$ cat config.mk
export PLATFORM = asap7
export DESIGN_NAME = rock_actuator
export DESIGN_NICKNAME = d
export VERILOG_FILES = /design/src/rtl/rock_actuator.sv
export SDC_FILE = /design/constraint.sdc
export NUM_CORES = 1
export LEC_CHECK = 0
export BUFFER_PORTS_ARGS = -buffer_cell BUFx2_ASAP7_75t_R
export CORE_MARGIN = 1
export CORE_UTILIZATION = 30
export CORNER = BC
export DETAILED_ROUTE_END_ITERATION = 8
export SLEW_MARGIN = 25
export SYNTH_ARGS = -nofsm -noshare
export SYNTH_HDL_FRONTEND = slang
export SYNTH_SLANG_ARGS = --single-unit
$ cat constraint.sdc
# times in ps, capacitances in fF
create_clock -name clk -period 400 [get_ports clk]
set_input_delay 20 -clock clk [delete_from_list [all_inputs] [get_ports clk]]
set_output_delay 20 -clock clk [all_outputs]
set_load 2 [all_outputs]
$ cat src/rtl/rock_actuator.sv
// rock_actuator
//   Receiving end of the controller's A/F command interface. Turns an
//   amplitude code (A) and a frequency code (F) into a triangular signed
//   cradle-position trajectory, a direction bit and a servo PWM drive.
//   New settings are latched only at the centre position, so the motion
//   never jumps.
//
//   Optional feature (compile-time macro SOFT_START_EN): each latch raises
//   the active amplitude by at most one code, so the swing grows one code
//   per half-cycle. Decreases still take effect in one step.
//
// Ports
//   clk      in   system clock
//   reset    in   asynchronous, active-low reset
//   A[2:0]   in   amplitude code (0 = stop)
//   F[2:0]   in   frequency code (0 = stop)
//   pos[7:0] out  signed cradle position, two's complement
//   dir      out  1 = moving toward +, 0 = moving toward -
//   center   out  high while pos == 0
//   applied  out  one-cycle pulse when a changed A/F pair is latched
//   pwm      out  servo PWM drive
module rock_actuator #(
  parameter int TICK_BASE  = 4096, // clocks per position step at F=7
  parameter int STEP_PER_A = 16    // position units per amplitude code
) (
  input  logic       clk,
  input  logic       reset,
  input  logic [2:0] A,
  input  logic [2:0] F,
  output logic [7:0] pos,
  output logic       dir,
  output logic       center,
  output logic       applied,
  output logic       pwm
);

  typedef enum logic [1:0] {ST_IDLE, ST_SWING, ST_RETURN} state_t;

  state_t            state_q, state_d;
  logic signed [7:0] pos_q, pos_d;
  logic              dir_q, dir_d;
  logic              applied_q, applied_d;
  logic              pwm_q, pwm_d;
  logic [2:0]        a_act_q, a_act_d;
  logic [2:0]        f_act_q, f_act_d;
  logic [23:0]       presc_q, presc_d;
  logic [7:0]        pwm_cnt_q, pwm_cnt_d;

  logic [23:0]       period_m1;
  logic              tick;
  logic              run;
  logic signed [7:0] lim;
  logic signed [7:0] pos_step, pos_home;
  logic              dir_step, dir_home;
  logic [2:0]        a_next;
  logic [7:0]        duty;

  // Step period halves with every frequency code above 1.
  assign period_m1 = (24'(TICK_BASE) << (3'd7 - f_act_q)) - 24'd1;
  assign tick      = (state_q != ST_IDLE) && (presc_q == period_m1);
  assign run       = (A != 3'd0) && (F != 3'd0);
  assign lim       = 8'(int'(a_act_q) * STEP_PER_A);

  // Adding 128 modulo 256 to a two's-complement byte only flips its MSB.
  assign duty = {~pos_q[7], pos_q[6:0]};

`ifdef SOFT_START_EN
  assign a_next = (A > a_act_q) ? a_act_q + 3'd1 : A;
`else
  assign a_next = A;
`endif

  // Next point on the triangle, turning around at +/-lim.
  always_comb begin
    pos_step = pos_q;
    dir_step = dir_q;
    if (dir_q && (pos_q == lim)) begin
      dir_step = 1'b0;
      pos_step = pos_q - 8'sd1;
    end else if (!dir_q && (pos_q == -lim)) begin
      dir_step = 1'b1;
      pos_step = pos_q + 8'sd1;
    end else if (dir_q) begin
      pos_step = pos_q + 8'sd1;
    end else begin
      pos_step = pos_q - 8'sd1;
    end
  end

  // One unit toward the centre; dir follows the direction of travel.
  always_comb begin
    pos_home = pos_q;
    dir_home = dir_q;
    if (pos_q < 8'sd0) begin
      pos_home = pos_q + 8'sd1;
      dir_home = 1'b1;
    end else if (pos_q > 8'sd0) begin
      pos_home = pos_q - 8'sd1;
      dir_home = 1'b0;
    end
  end

  always_comb begin
    state_d   = state_q;
    pos_d     = pos_q;
    dir_d     = dir_q;
    a_act_d   = a_act_q;
    f_act_d   = f_act_q;
    applied_d = 1'b0;
    presc_d   = tick ? '0 : presc_q + 24'd1;
    pwm_cnt_d = pwm_cnt_q + 8'd1;
    pwm_d     = (state_q != ST_IDLE) && (pwm_cnt_q < duty);
    case (state_q)
      ST_IDLE: begin
        presc_d = '0;
        pos_d   = '0;
        dir_d   = 1'b0;
        if (run) begin
          state_d   = ST_SWING;
          a_act_d   = a_next;
          f_act_d   = F;
          applied_d = 1'b1;
          dir_d     = 1'b1;
        end
      end
      ST_SWING: begin
        // A stop request is honoured at once; a tick in the same cycle
        // already moves toward the centre.
        if (!run) begin
          state_d = ST_RETURN;
          if (tick) begin
            pos_d = pos_home;
            dir_d = dir_home;
          end
        end else if (tick) begin
          pos_d = pos_step;
          dir_d = dir_step;
          if ((pos_step == 8'sd0) && ((A != a_act_q) || (F != f_act_q))) begin
            a_act_d   = a_next;
            f_act_d   = F;
            applied_d = 1'b1;
            presc_d   = '0;
          end
        end
      end
      ST_RETURN: begin
        if (pos_q == 8'sd0) begin
          state_d = ST_IDLE;
          dir_d   = 1'b0;
          a_act_d = '0;
          f_act_d = '0;
          presc_d = '0;
        end else if (tick) begin
          pos_d = pos_home;
          dir_d = dir_home;
        end
      end
      default: state_d = ST_IDLE;
    endcase
  end

  always_ff @(posedge clk or negedge reset) begin
    if (!reset) begin
      state_q   <= ST_IDLE;
      pos_q     <= '0;
      dir_q     <= 1'b0;
      applied_q <= 1'b0;
      pwm_q     <= 1'b0;
      a_act_q   <= '0;
      f_act_q   <= '0;
      presc_q   <= '0;
      pwm_cnt_q <= '0;
    end else begin
      state_q   <= state_d;
      pos_q     <= pos_d;
      dir_q     <= dir_d;
      applied_q <= applied_d;
      pwm_q     <= pwm_d;
      a_act_q   <= a_act_d;
      f_act_q   <= f_act_d;
      presc_q   <= presc_d;
      pwm_cnt_q <= pwm_cnt_d;
    end
  end

  assign pos     = pos_q;
  assign dir     = dir_q;
  assign center  = (pos_q == 8'sd0);
  assign applied = applied_q;
  assign pwm     = pwm_q;

endmodule

# Word-level counts from Yosys, hierarchy flattened
# Index checks and enable logic that the tools add are counted.
[word_totals] reg_bits=51 in_bits=8 output_inout_bits=12 elab_cells=101
[op_classes] addsub=7 magnitude_cmp=3 eq_ne=16 shift=1 muxes=45 n_bitwise=1 reduce_logical=19
[ops] cell="two-way mux 24 bit" count=5
[ops] cell="two-way mux 8 bit" count=9
[ops] cell="case mux 24 bit (3 select lines)" count=1
[ops] cell="two-way mux 3 bit" count=9
[ops] cell="adder 24 x 1 -> 24 bit (second input constant)" count=1
[ops] cell="equality test 24 bit" count=1
[ops] cell="case mux 8 bit (3 select lines)" count=1
[ops] cell="<< shifter 13 x 3 -> 24 bit (first input constant)" count=1
[ops] cell="subtractor 24 x 1 -> 24 bit (second input constant)" count=1
[ops] cell="case mux 3 bit (3 select lines)" count=2
[ops] cell="equality test 8 bit" count=2
[ops] cell="zero test 8 bit" count=2
[ops] cell="!= test 2 bit (second input constant)" count=7
[ops] cell="two-way mux 1 bit" count=12
[ops] cell="AND reduction 3 bit" count=3
[ops] cell="nonzero test 3 bit" count=3
[ops] cell="adder 8 x 1 -> 8 bit (second input constant)" count=1
[ops] cell="adder 8 x 2 -> 8 bit (second input constant)" count=1
[ops] cell="> comparator 8 x 1 -> 1 bit (second input constant)" count=1
[ops] cell="less-than comparator 8 x 1 -> 1 bit (second input constant)" count=1
[ops] cell="less-than comparator 8 bit" count=1
[ops] cell="negation 7 -> 8 bit" count=1
[ops] cell="subtractor 8 x 2 -> 8 bit (second input constant)" count=1
[ops] cell="logical AND 1 bit" count=6
[ops] cell="16 further kinds" count=19

# Longest topological paths before layout
# Gate-level depths: netlist (run 1).
[logic_depth] word_depth=11 ltp_mapped=11 ltp_nobuf=9

# Worst setup path after synthesis (run 1)
# Ideal clock, no wire load.
[synth_timing] path_kind="register to register" start="reg presc_q[0]" end="reg presc_q[23]" setup_time_ps=14.6 t_arrival_ps=303.9 t_required_ps=385.4 path_slack_ps=81.5 path_stages_with_launch=10 n_path_buf=0 period_less_slack_ps=318.5 path_cell_list="DFFASRHQNx1 > OR5x1 > OR5x2 > OR4x1 > OR3x1 > OR3x2 > OR2x6 > NOR2x2 > XNOR2x1 > AND2x4"
[synth_between] elab_chain_len=7 elab_cells_between_ends=9 cone_classes="1 x add/sub; 1 x eq/ne; 6 x mux; 1 x reduce/logical"
[synth_lines] element="start, declared" line="46" text="logic [23:0] presc_q, presc_d;"
[synth_lines] element="start signal, assigned" line="181" text="presc_q <= presc_d;"
[synth_lines] element="branches (longest 6 deep; another with adder 24 x 1 -> 24 bit)"
[synth_lines] element="case mux 24 bit (3 select lines) *" line="113" text="case (state_q)"
[synth_lines] element="net presc_d[23]" line="46"
# Mark *: on every way through the listed nets, which the timed path passes.
# A chain may end at the register's enable or synchronous reset.

# Worst setup path after layout (run 1)
# Same ends and word-level chain as after synthesis.

==> reports/metrics.yaml, run 1 <==
route:
  wl_per_cell_um: 1.99
  vias: 3955
  drc: 0
  drt_first_pass_iters: 4
  finalWirelength_um: 1120
  routedLengthm2_um: 425
  via_per_inst: 7.04
  m3_length_um: 584
  wl_m4_um: 82
  drt_iter0_markers: 151
  ant_nets: 0
power_and_ir_drop:
  netSwitchingPower_mw: 0.0775
  cell_internal_pwr_mw: 0.167
  powerDensity_mw_per_mm2: 4070
  comb_power_share_pct: 6.2
  p_leak_nw: 34.2
  peakVddDrop_mv: 1.73
  seq_power_share_pct: 48.2
  clockPowerShare_pct: 45.6
  netSwitchingFraction_pct: 31.7
worst_setup_path:
  cp_num_buf_inv: 0
  crit_chain: "OR5x1 -> OR5x2 -> OR4x1 -> OR3x1 -> OR3x2 -> OR2x6 -> NOR2x2 -> XNOR2x1 -> AND2x4"
  critPathKind: "flip-flop to flip-flop"
  crit_fanout: 6
  crit_family: "simple AND/OR/NAND/NOR gates"
  slowest_stage: "DFFASRHQNx1"
  cp-start-kind: "flip-flop"
  slowest_delay_ps: 56
  critPathCaptureType: "flip-flop"
  cp_data_required_time_ps: 436
  cp_data_arrival_time_ps: 367
final_layout:
  antenna_cells: 0
  final_cell_mix: "51 x DFFASRHQNx1, 51 x TIEHIx1, 39 x NAND2x1"
  nNetsFinal: 471
  area_growth_pct: 12.5
  drive_above_1_share_pct: 26.5
  instances_no_fill: 562
synthesis:
  yosys_warnings: 1
  synth_area_leaders: "DFFASRHQNx1 36%, NAND2x1 6.4%, AND3x1 5.7%"
  ys_seq_area_share_pct: 36.2
  ys_types: 41
  synth_top_cell_area_share_pct: 36.2
  ys_seq_elements: 51
  syn_area_um2: 53.4
  synthCells: 396
  syn_area_per_cell_um2: 0.135
  synth.largest_area_cell: "DFFASRHQNx1"
placement:
  dp.cells: 547
  io_buffer_count: 19
  place_ws_ps: 72.0
  gp_congestion: 0.599
  place.detailed.hpwl_um: 814
sta:
  fmax_ghz: 3.02
  fin_skew_ps: 4.70
  finalSetupViolations: 0
  drv_slew: 0
  max_slew_margin_pct: 45.0
  rsz0062_at_grt: "false"
  setup_slack_ps: 69.1
  hold_viol_final: 0
  worst_pin_slew_ps: 176
  period_minus_slack_ps: 331
  setup_tns_ps: 0
  period_share_pct: 82.7
floorplanning:
  core_area_um2: 176
  num_rows: 49
  dieHeight_um: 15.3
  start_util_pct: 30.4
  ioPinCount: 20
  dieArea_um2: 235
  die_x_um: 15.3
clocking:
  ctsResizeCount: 0
  cts_buffer_depth: 2
  clk_latency_ps: 47
  root_buffer: "BUFx4"
  h-tree-depth: 2
  path_clk_slew_ps: 24
  cts_buffers: 5
  cts_tree: "done"
  clock-sinks: 51
global_route:
  grt-ovfl-total: 0
  grt_pass1_vias: 3687
  grt_pass1_wl_um: 1790
  grt_use_total_pct: 5.97
  grt_start_max_net_pins: 52
run:
  cap_violations: 0
run_status:
  status: "finished clean"
min_path:
  hp-class: "input pin to flip-flop"
layer usage:
metal / GRT usage [%] / share of wire [%] / up-vias
M2: 13.0 / 38 / 2258
M4: 1.47 / 7.3 / 29
M3: 12.7 / 52 / 180
M6: 0 / 0 / 0
M7: 0 / 0 / -
M1: - / - / 1488
M5: 1.67 / 2.2 / 0
worst register-to-register path, delay by kind of cell, from the launching register on:
family | cells | stage delay, ps
XOR/XNOR | 1 | 17
flip-flops | 1 | 56
AND/OR/NAND/NOR | 8 | 247
synth_stat cells:
library cell / n
OAI22x1: 5
OR3x1: 19
OA31x2: 1
AO22x1: 3
XNOR2x1: 1
TIEHIx1: 1
OAI21x1: 13
BUFx2: 19
AND2x2: 13
OA21x2: 13
OR2x2: 13
AOI22x1: 2
XOR2x2: 9
AO31x2: 1
XNOR2x2: 13
AO32x1: 8
AO221x1: 6
NOR3x1: 4
OR3x2: 1
OA211x2: 7
INVx1: 36
AO211x2: 1
OA33x2: 1
OA222x2: 2
DFFASRHQNx1: 51
NOR2x2: 1
MAJx2: 5
AND2x4: 1
AND4x2: 1
AOI21x1: 7
NOR2x1: 11
NAND2x1: 39
AO22x2: 1
OR2x6: 1
OR5x2: 1
AOI211x1: 1
AND3x1: 35
OR5x1: 6
AO21x1: 29
OR4x1: 5
AND4x1: 9
logic make-up after synthesis:
family / Yosys count / share of synthesized area [%]
AOI/OAI and AO/OA: 101 / 22.0
DFF: 51 / 36.2
and+or+nand+nor: 160 / 28.0
buffers and inverters: 55 / 5.54
adders and majority gates: 5 / 1.23
other: 1 / 0.0819
xor gates and xnor gates: 23 / 6.94
state kept, by name, summed over array words and instances, names as in the netlist:
register and flops:
f_act_q 3, state_q 2, a_act_q 3, pos 8
dir 1, presc_q 24, applied 1, pwm_cnt_q 8
pwm 1
per-stage QoR:
stage / hold WS [ps] / cell area (um2) / total power, mW / util (%)
floorplan: 3.10 / 55.6 / 0.129 / -
global placement: 39.2 / 58.7 / 0.135 / 33.4
detailed placement: 39.7 / 58.7 / 0.135 / 33.4
CTS: 1.02 / 60.1 / 0.248 / 34.2
global route: 0.644 / 60.1 / 0.254 / 34.2
finish: 3.12 / 60.1 / 0.244 / 34.2
power by group through the flow:
| stage | sequential [mW] | clock [mW] | combinational, mW |
|---|---|---|---|
| final | 0.118 | 0.111 | 0.0151 |
| after global routing | 0.118 | 0.120 | 0.0163 |
| after CTS | 0.118 | 0.115 | 0.0151 |
| after detailed placement | 0.122 | 0 | 0.0136 |
| after global placement | 0.122 | 0 | 0.0135 |
| after floorplan | 0.122 | 0 | 0.00709 |
final cells by class:
class / instances / area [um2]
inverter: 36 / 1.57
clock inverter: 2 / 0.190
multi-input combinational: 289 / 31.1
fill: 811 / 116
clock buffer: 6 / 0.685
sequential: 51 / 19.3
tap: 98 / 2.86
timing repair buffer: 29 / 2.16
tie: 51 / 2.23
worst paths after layout:
path	depth (start not counted)	from	to	slack, ps
max reg2reg	9	presc_q[0]	presc_q[23]	69
min	3	A[1]	a_act_q[1]	3
min in group asynchronous	1	reset	pos[7]	6
max	9	presc_q[0]	presc_q[23]	69
min reg2reg	0	pwm_cnt_q[0]	pwm_cnt_q[0]	43
max in group asynchronous	1	reset	presc_q[15]	358
what timing repair did:
action,CTS,global route
setup buffers,0,0
hold buffers,7,0
hold endpoints to repair,6,0
No activity file was read; power rests on OpenSTA's default activity.
==> run 2: changes to the inputs <==
clock period = 333 ps   (was 400 ps; I/O delays follow)
==> run 2 against run 1 <==
  * Worst setup slack lost 51 ps
  * Routed wire length is 2.5% lower
  * Critical path depth did not move
  * Combinational power is 29% higher
  * Total power up 21%
  * Sequential share of layout area is 0.61 points lower
  * Sequential power increased by 19%
  * Global-route usage fell by 0.11 points
  * Utilization grew 0.66 points
  * Worst hold slack gained 0.99 ps
  * Critical path type unchanged
==> reports/metrics.yaml, run 2 (synthesized netlist as in run 1, its figures left out) <==
worst_setup_path:
  critPathCaptureType: "flip-flop"
  r2r_end: "pos[1]"
  r2r_start: "presc_q[3]"
  reg2regPathDepth: 9  # unchanged
  crit_family: "simple AND/OR/NAND/NOR gates"
  crit_top_cell: "OR5x1"
  crit_fanout: 6  # unchanged
  cp_data_required_time_ps: 365  # -71 ps
  worstSetupPathDepth: 9  # unchanged
  slowest_stage: "DFFASRHQNx1"
  crit_chain: "OR5x1 -> OR5x1 -> OR3x1 -> INVx1 -> AND4x2 -> AND3x1 -> AO221x1 -> NAND2x1 -> OAI22x1"
  cp-start-kind: "flip-flop"
  cp_data_arrival_time_ps: 347  # -20 ps
  critPathKind: "flip-flop to flip-flop"
  cp_num_buf_inv: 1  # +1
  slowest_delay_ps: 49  # -7 ps
  r2r_slack_ps: 18  # -51 ps
run:
  cap_violations: 0  # unchanged
placement:
  io_buffer_count: 19  # unchanged
  place_ws_ps: 22.9  # -49.1 ps
  placed_area_um2: 59.5  # +1.3%
  gp_congestion: 0.596  # -0.35%
  place.detailed.hpwl_um: 811  # -0.34%
  dp.cells: 556  # +1.6%
clocking:
  clk_latency_ps: 46  # -2 ps
  postCtsSetupRepairBufs: 0  # unchanged
  cts_buffers: 5  # unchanged
  cts_buffer_depth: 2  # unchanged
  ctsResizeCount: 0  # unchanged
  root_buffer: "BUFx4"
  path_clk_slew_ps: 22  # -2 ps
  h-tree-depth: 2  # unchanged
  clock-sinks: 51  # unchanged
  cts_tree: "done"
floorplanning:
  start_util_pct: 30.4  # unchanged
  die_x_um: 15.3  # unchanged
  num_rows: 49  # unchanged
  core_area_um2: 176  # unchanged
  dieHeight_um: 15.3  # unchanged
  dieArea_um2: 235  # unchanged
  ioPinCount: 20  # unchanged
global_route:
  grt_pass1_vias: 3626  # -1.7%
  grt_pass1_wl_um: 1770  # -1.2%
  grt_use_total_pct: 5.86  # -0.11 points
  grt_start_max_net_pins: 52  # unchanged
  grt-ovfl-total: 0  # unchanged
run_status:
  status: "finished clean"
final_layout:
  instances_no_fill: 576  # +2.5%
  final_cell_mix: "51 x DFFASRHQNx1, 51 x TIEHIx1, 39 x NAND2x1"
  regMostFlops: "presc_q"
  area_growth_pct: 14.7
  drive_above_1_share_pct: 28.7  # +2.2 points
  largest_register_ffs: 24  # unchanged
  antenna_cells: 0  # unchanged
  nNetsFinal: 485  # +3.0%
  design_area_um2: 61.2  # +1.9%
route:
  routedLengthm2_um: 413  # -2.8%
  highest_layer: "M5"
  finalWirelength_um: 1090  # -2.5%
  via_per_inst: 7.04  # about the same
  wl_m4_um: 95  # +16%
  ant_nets: 0  # unchanged
  vias: 4056  # +2.6%
  drt_iter0_markers: 163  # +7.9%
  drc: 0  # unchanged
  m3_length_um: 550  # -5.8%
  wl_per_cell_um: 1.89  # -4.9%
  drt_first_pass_iters: 4  # unchanged
sta:
  setup_tns_ps: 0  # unchanged
  hold_viol_final: 0  # unchanged
  finalSetupViolations: 0  # unchanged
  setup_slack_ps: 17.7  # -51.5 ps
  max_slew_margin_pct: 42.6  # -2.4 points
  period_minus_slack_ps: 315  # -15.5 ps
  worst_pin_slew_ps: 184  # +7.84 ps
  period_share_pct: 94.7  # +12 points
  rsz0062_at_grt: "false"
  fin_skew_ps: 3.87  # -0.836 ps
  drv_slew: 0  # unchanged
  fmax_ghz: 3.17  # +4.9%
power_and_ir_drop:
  powerDensity_mw_per_mm2: 4820  # +18%
  p_leak_nw: 35.7  # +4.3%
  peakVddDrop_mv: 2.31  # +34%
  total_power_mw: 0.295  # +21%
min_path:
  hp-class: "input pin to asynchronous set/reset pin"
-- run 2: final cells by class --
type / count / area (um2)
Fill cell: 824 / 115
Multi-Input combinational cell: 289 / 31.1
Sequential cell: 51 / 19.3
Timing Repair Buffer: 43 / 3.31
Tap cell: 98 / 2.86
Tie cell: 51 / 2.23
Inverter: 36 / 1.57
Clock buffer: 6 / 0.685
Clock inverter: 2 / 0.190
-- run 2: power breakdown --
group	switching (mW)	leakage [nW]	internal (mW)
clock network	0.0799	0.680	0.0542
logic	0.0138	29.6	0.00571
registers	0	5.47	0.141
total	0.0936	35.7	0.201
-- run 2: layer usage --
metal / up-vias / track usage, %
M1: 1515 / -
M2: 2256 / 13.6
M3: 259 / 11.8
M4: 26 / 1.19
M5: 0 / 1.88
M6: 0 / 0
M7: - / 0
-- run 2: how the worst max path moves through the flow --
stage / start / endpoint
after floorplan: presc_q[0] / presc_q[23]
after global placement: presc_q[3] / presc_q[23]
after detailed placement: presc_q[3] / pos[1]
after CTS: presc_q[3] / pos[1]
after global routing: pos[1] / f_act_q[0]
final: presc_q[3] / pos[1]
-- run 2: repair_timing --
item / in CTS / in global routing
hold endpoints to repair: 6 / 0
setup endpoints to repair: 0 / 0
hold buffers: 12 / 0
-- run 2: worst reg2reg max path: stages, from the launching register on --
cell         delay, ps
DFFASRHQNx1         49
OR5x1               46
OR5x1               45
OR3x1               29
INVx1               12
AND4x2              33
AND3x1              39
AO221x1             30
NAND2x1              9
OAI22x1             11
-- run 2: through the flow --
stage	hold slack, ps	utilization [%]
after detailed placement	36.8	33.8
final	4.11	34.8
after CTS	7.39	34.8
after global placement	36.3	33.8
after floorplan	-0.253	-
after global routing	8.85	34.8
==> run 3: changes to the inputs <==
CELL_PAD_IN_SITES_DETAIL_PLACEMENT = 1   (was not set)
CELL_PAD_IN_SITES_GLOBAL_PLACEMENT = 2   (was not set)
PLACE_DENSITY_LB_ADDON = 0.1   (was not set)
==> run 3 against run 2 <==
  * Largest power group unchanged
  * Routed wire length grew 18%
  * Design area grew 0.48%
  * Combinational power is essentially flat
  * Worst hold slack gained 2.0 ps
  * Clock power shrank 9.7%
  * Fmax grew 0.88%
  * Clock skew shrank 0.68 ps
==> reports/metrics.yaml, run 3 (synthesized netlist as in run 1, its figures left out) <==
route:
  m3_length_um: 678  # +23%
  drt_first_pass_iters: 4  # unchanged
  drc: 0  # unchanged
  via_per_inst: 6.87  # -2.5%
  ant_nets: 0  # unchanged
  wl_per_cell_um: 2.21  # +17%
  drt_iter0_markers: 82  # -50%
  finalWirelength_um: 1280  # +18%
  routedLengthm2_um: 536  # +30%
  vias: 3990  # -1.6%
  wl_m4_um: 40  # -58%
floorplanning:
  ioPinCount: 20  # unchanged
  num_rows: 49  # unchanged
  start_util_pct: 30.4  # unchanged
  core_area_um2: 176  # unchanged
  dieHeight_um: 15.3  # unchanged
  dieArea_um2: 235  # unchanged
  die_x_um: 15.3  # unchanged
worst_setup_path:
  crit_fanout: 6  # unchanged
  r2r_end: "pos[1]"
  r2r_slack_ps: 20  # +3 ps
  cp_data_required_time_ps: 365  # about the same
  critPathCaptureType: "flip-flop"
  cp_data_arrival_time_ps: 344  # -3 ps
  reg2regPathDepth: 9  # unchanged
  critPathKind: "flip-flop to flip-flop"
  r2r_start: "presc_q[1]"
  cp-start-kind: "flip-flop"
run_status:
  status: "finished clean"
placement:
  place.detailed.hpwl_um: 968  # +19%
  io_buffer_count: 19  # unchanged
  gp_congestion: 0.610  # +2.2%
final_layout:
  nNetsFinal: 490  # +1.0%
  drive_above_1_share_pct: 29.4  # +0.74 points
  antenna_cells: 0  # unchanged
  final_cell_mix: "51 x DFFASRHQNx1, 51 x TIEHIx1, 39 x NAND2x1"
  area_growth_pct: 15.2
  regMostFlops: "presc_q"
  largest_register_ffs: 24  # unchanged
clocking:
  root_buffer: "BUFx4"
  cts_buffer_depth: 2  # unchanged
  clock-sinks: 51  # unchanged
  cts_buffers: 5  # unchanged
  postCtsSetupRepairBufs: 0  # unchanged
  path_clk_slew_ps: 21  # about the same
  h-tree-depth: 2  # unchanged
  clk_latency_ps: 45  # about the same
  cts_tree: "done"
sta:
  max_slew_margin_pct: 43.1  # +0.51 points
  fin_skew_ps: 3.18  # -0.681 ps
  worst_pin_slew_ps: 182  # -1.63 ps
  hold_viol_final: 0  # unchanged
  period_minus_slack_ps: 313  # -2.74 ps
  rsz0062_at_grt: "false"
  setup_tns_ps: 0  # unchanged
  period_share_pct: 93.9  # -0.82 points
  drv_slew: 0  # unchanged
  finalSetupViolations: 0  # unchanged
  fmax_ghz: 3.20  # +0.88%
global_route:
  grt_use_total_pct: 6.94  # +1.1 points
  grt_pass1_wl_um: 2010  # +14%
  grt-ovfl-total: 0  # unchanged
  grt_pass1_vias: 3757  # +3.6%
  grt_start_max_net_pins: 52  # unchanged
min_path:
  hp-class: "input pin to asynchronous set/reset pin"
run:
  cap_violations: 0  # unchanged
power_and_ir_drop:
  seq_power_share_pct: 50.1  # +2.2 points
  clockPowerShare_pct: 43.0  # -2.5 points
  netSwitchingFraction_pct: 32.5  # +0.78 points
  total_power_mw: 0.282  # -4.3%
  p_leak_nw: 36.2  # +1.3%
  powerDensity_mw_per_mm2: 4590  # -4.7%
  peakVddDrop_mv: 2.05  # -11%
  comb_power_share_pct: 7.0  # +0.4 points
  cell_internal_pwr_mw: 0.190  # -5.4%
  netSwitchingPower_mw: 0.0918  # -1.9%
## run 3: changes by cell type in the layout (fill, tap and decap cells not counted)
cell	previous run	this run
BUFx2	31	32
BUFx3	12	17
BUFx8	1	0
INVx3	0	2
INVx4	1	0
INVx5	1	0
## run 3: per-layer routing
metal / GRT usage [%] / vias to the layer above / part of all wire, %
M7: 0 / - / 0
M6: 0 / 0 / 0
M5: 1.72 / 0 / 2.1
M4: 1.31 / 27 / 3.1
M3: 14.9 / 116 / 53
M2: 15.6 / 2321 / 42
M1: - / 1526 / -
## run 3: layout make-up
cell class | instances | area [um2]
timing repair buffer | 48 | 3.75
fill | 1056 | 114
tie | 51 | 2.23
clock inverter | 2 | 0.146
sequential | 51 | 19.3
inverter | 36 | 1.57
tap | 98 | 2.86
multi-input combinational | 289 | 31.1
clock buffer | 6 | 0.583
## run 3: power groups by stage
| stage | combinational (mW) | clock (mW) | sequential [mW] |
|---|---|---|---|
| 6_report | 0.0197 | 0.121 | 0.141 |
| 4_1_cts | 0.0196 | 0.127 | 0.141 |
| 2_1_floorplan | 0.00851 | 0 | 0.146 |
| 5_1_grt | 0.0212 | 0.132 | 0.141 |
| 3_5_place_dp | 0.0166 | 0 | 0.146 |
| 3_3_place_gp | 0.0166 | 0 | 0.146 |
## run 3: worst max path at each step
stage | cells after the start | slack, ps | to | start
floorplan | 9 | 15 | presc_q[23] | presc_q[0]
global placement | 9 | 26 | pos[1] | presc_q[1]
detailed placement | 9 | 22 | pos[1] | presc_q[1]
CTS | 9 | 19 | pos[1] | presc_q[1]
global route | 9 | 6 | pos[3] | presc_q[1]
finish | 9 | 20 | pos[1] | presc_q[1]
## run 3: stage by stage
step / utilization (%) / instances / setup WS (ps) / cell area [um2] / hold WS [ps]
after floorplan: - / 446 / 14.5 / 55.6 / -0.253
after global placement: 34.1 / 561 / 26.4 / 59.9 / 36.1
after detailed placement: 34.1 / 561 / 22.3 / 59.9 / 36.3
after CTS: 35.0 / 581 / 18.6 / 61.5 / 8.68
after global routing: 35.0 / 581 / 6.37 / 61.5 / 9.25
final: 35.0 / 581 / 20.4 / 61.5 / 6.12
## run 3: repair_timing
| item | in CTS | in global routing |
|---|---|---|
| endpoints found under the hold margin | 6 | 0 |
| resized for setup | 0 | 0 |
| hold buffers | 12 | 0 |
## run 3: worst max-delay path, cell delays in order (launching register included)
cell	delay, ps
DFFASRHQNx1	54
OR5x1	41
OR5x1	43
OR3x1	29
INVx1	11
AND4x2	33
AND3x1	39
AO221x1	29
NAND2x1	8
OAI22x1	10
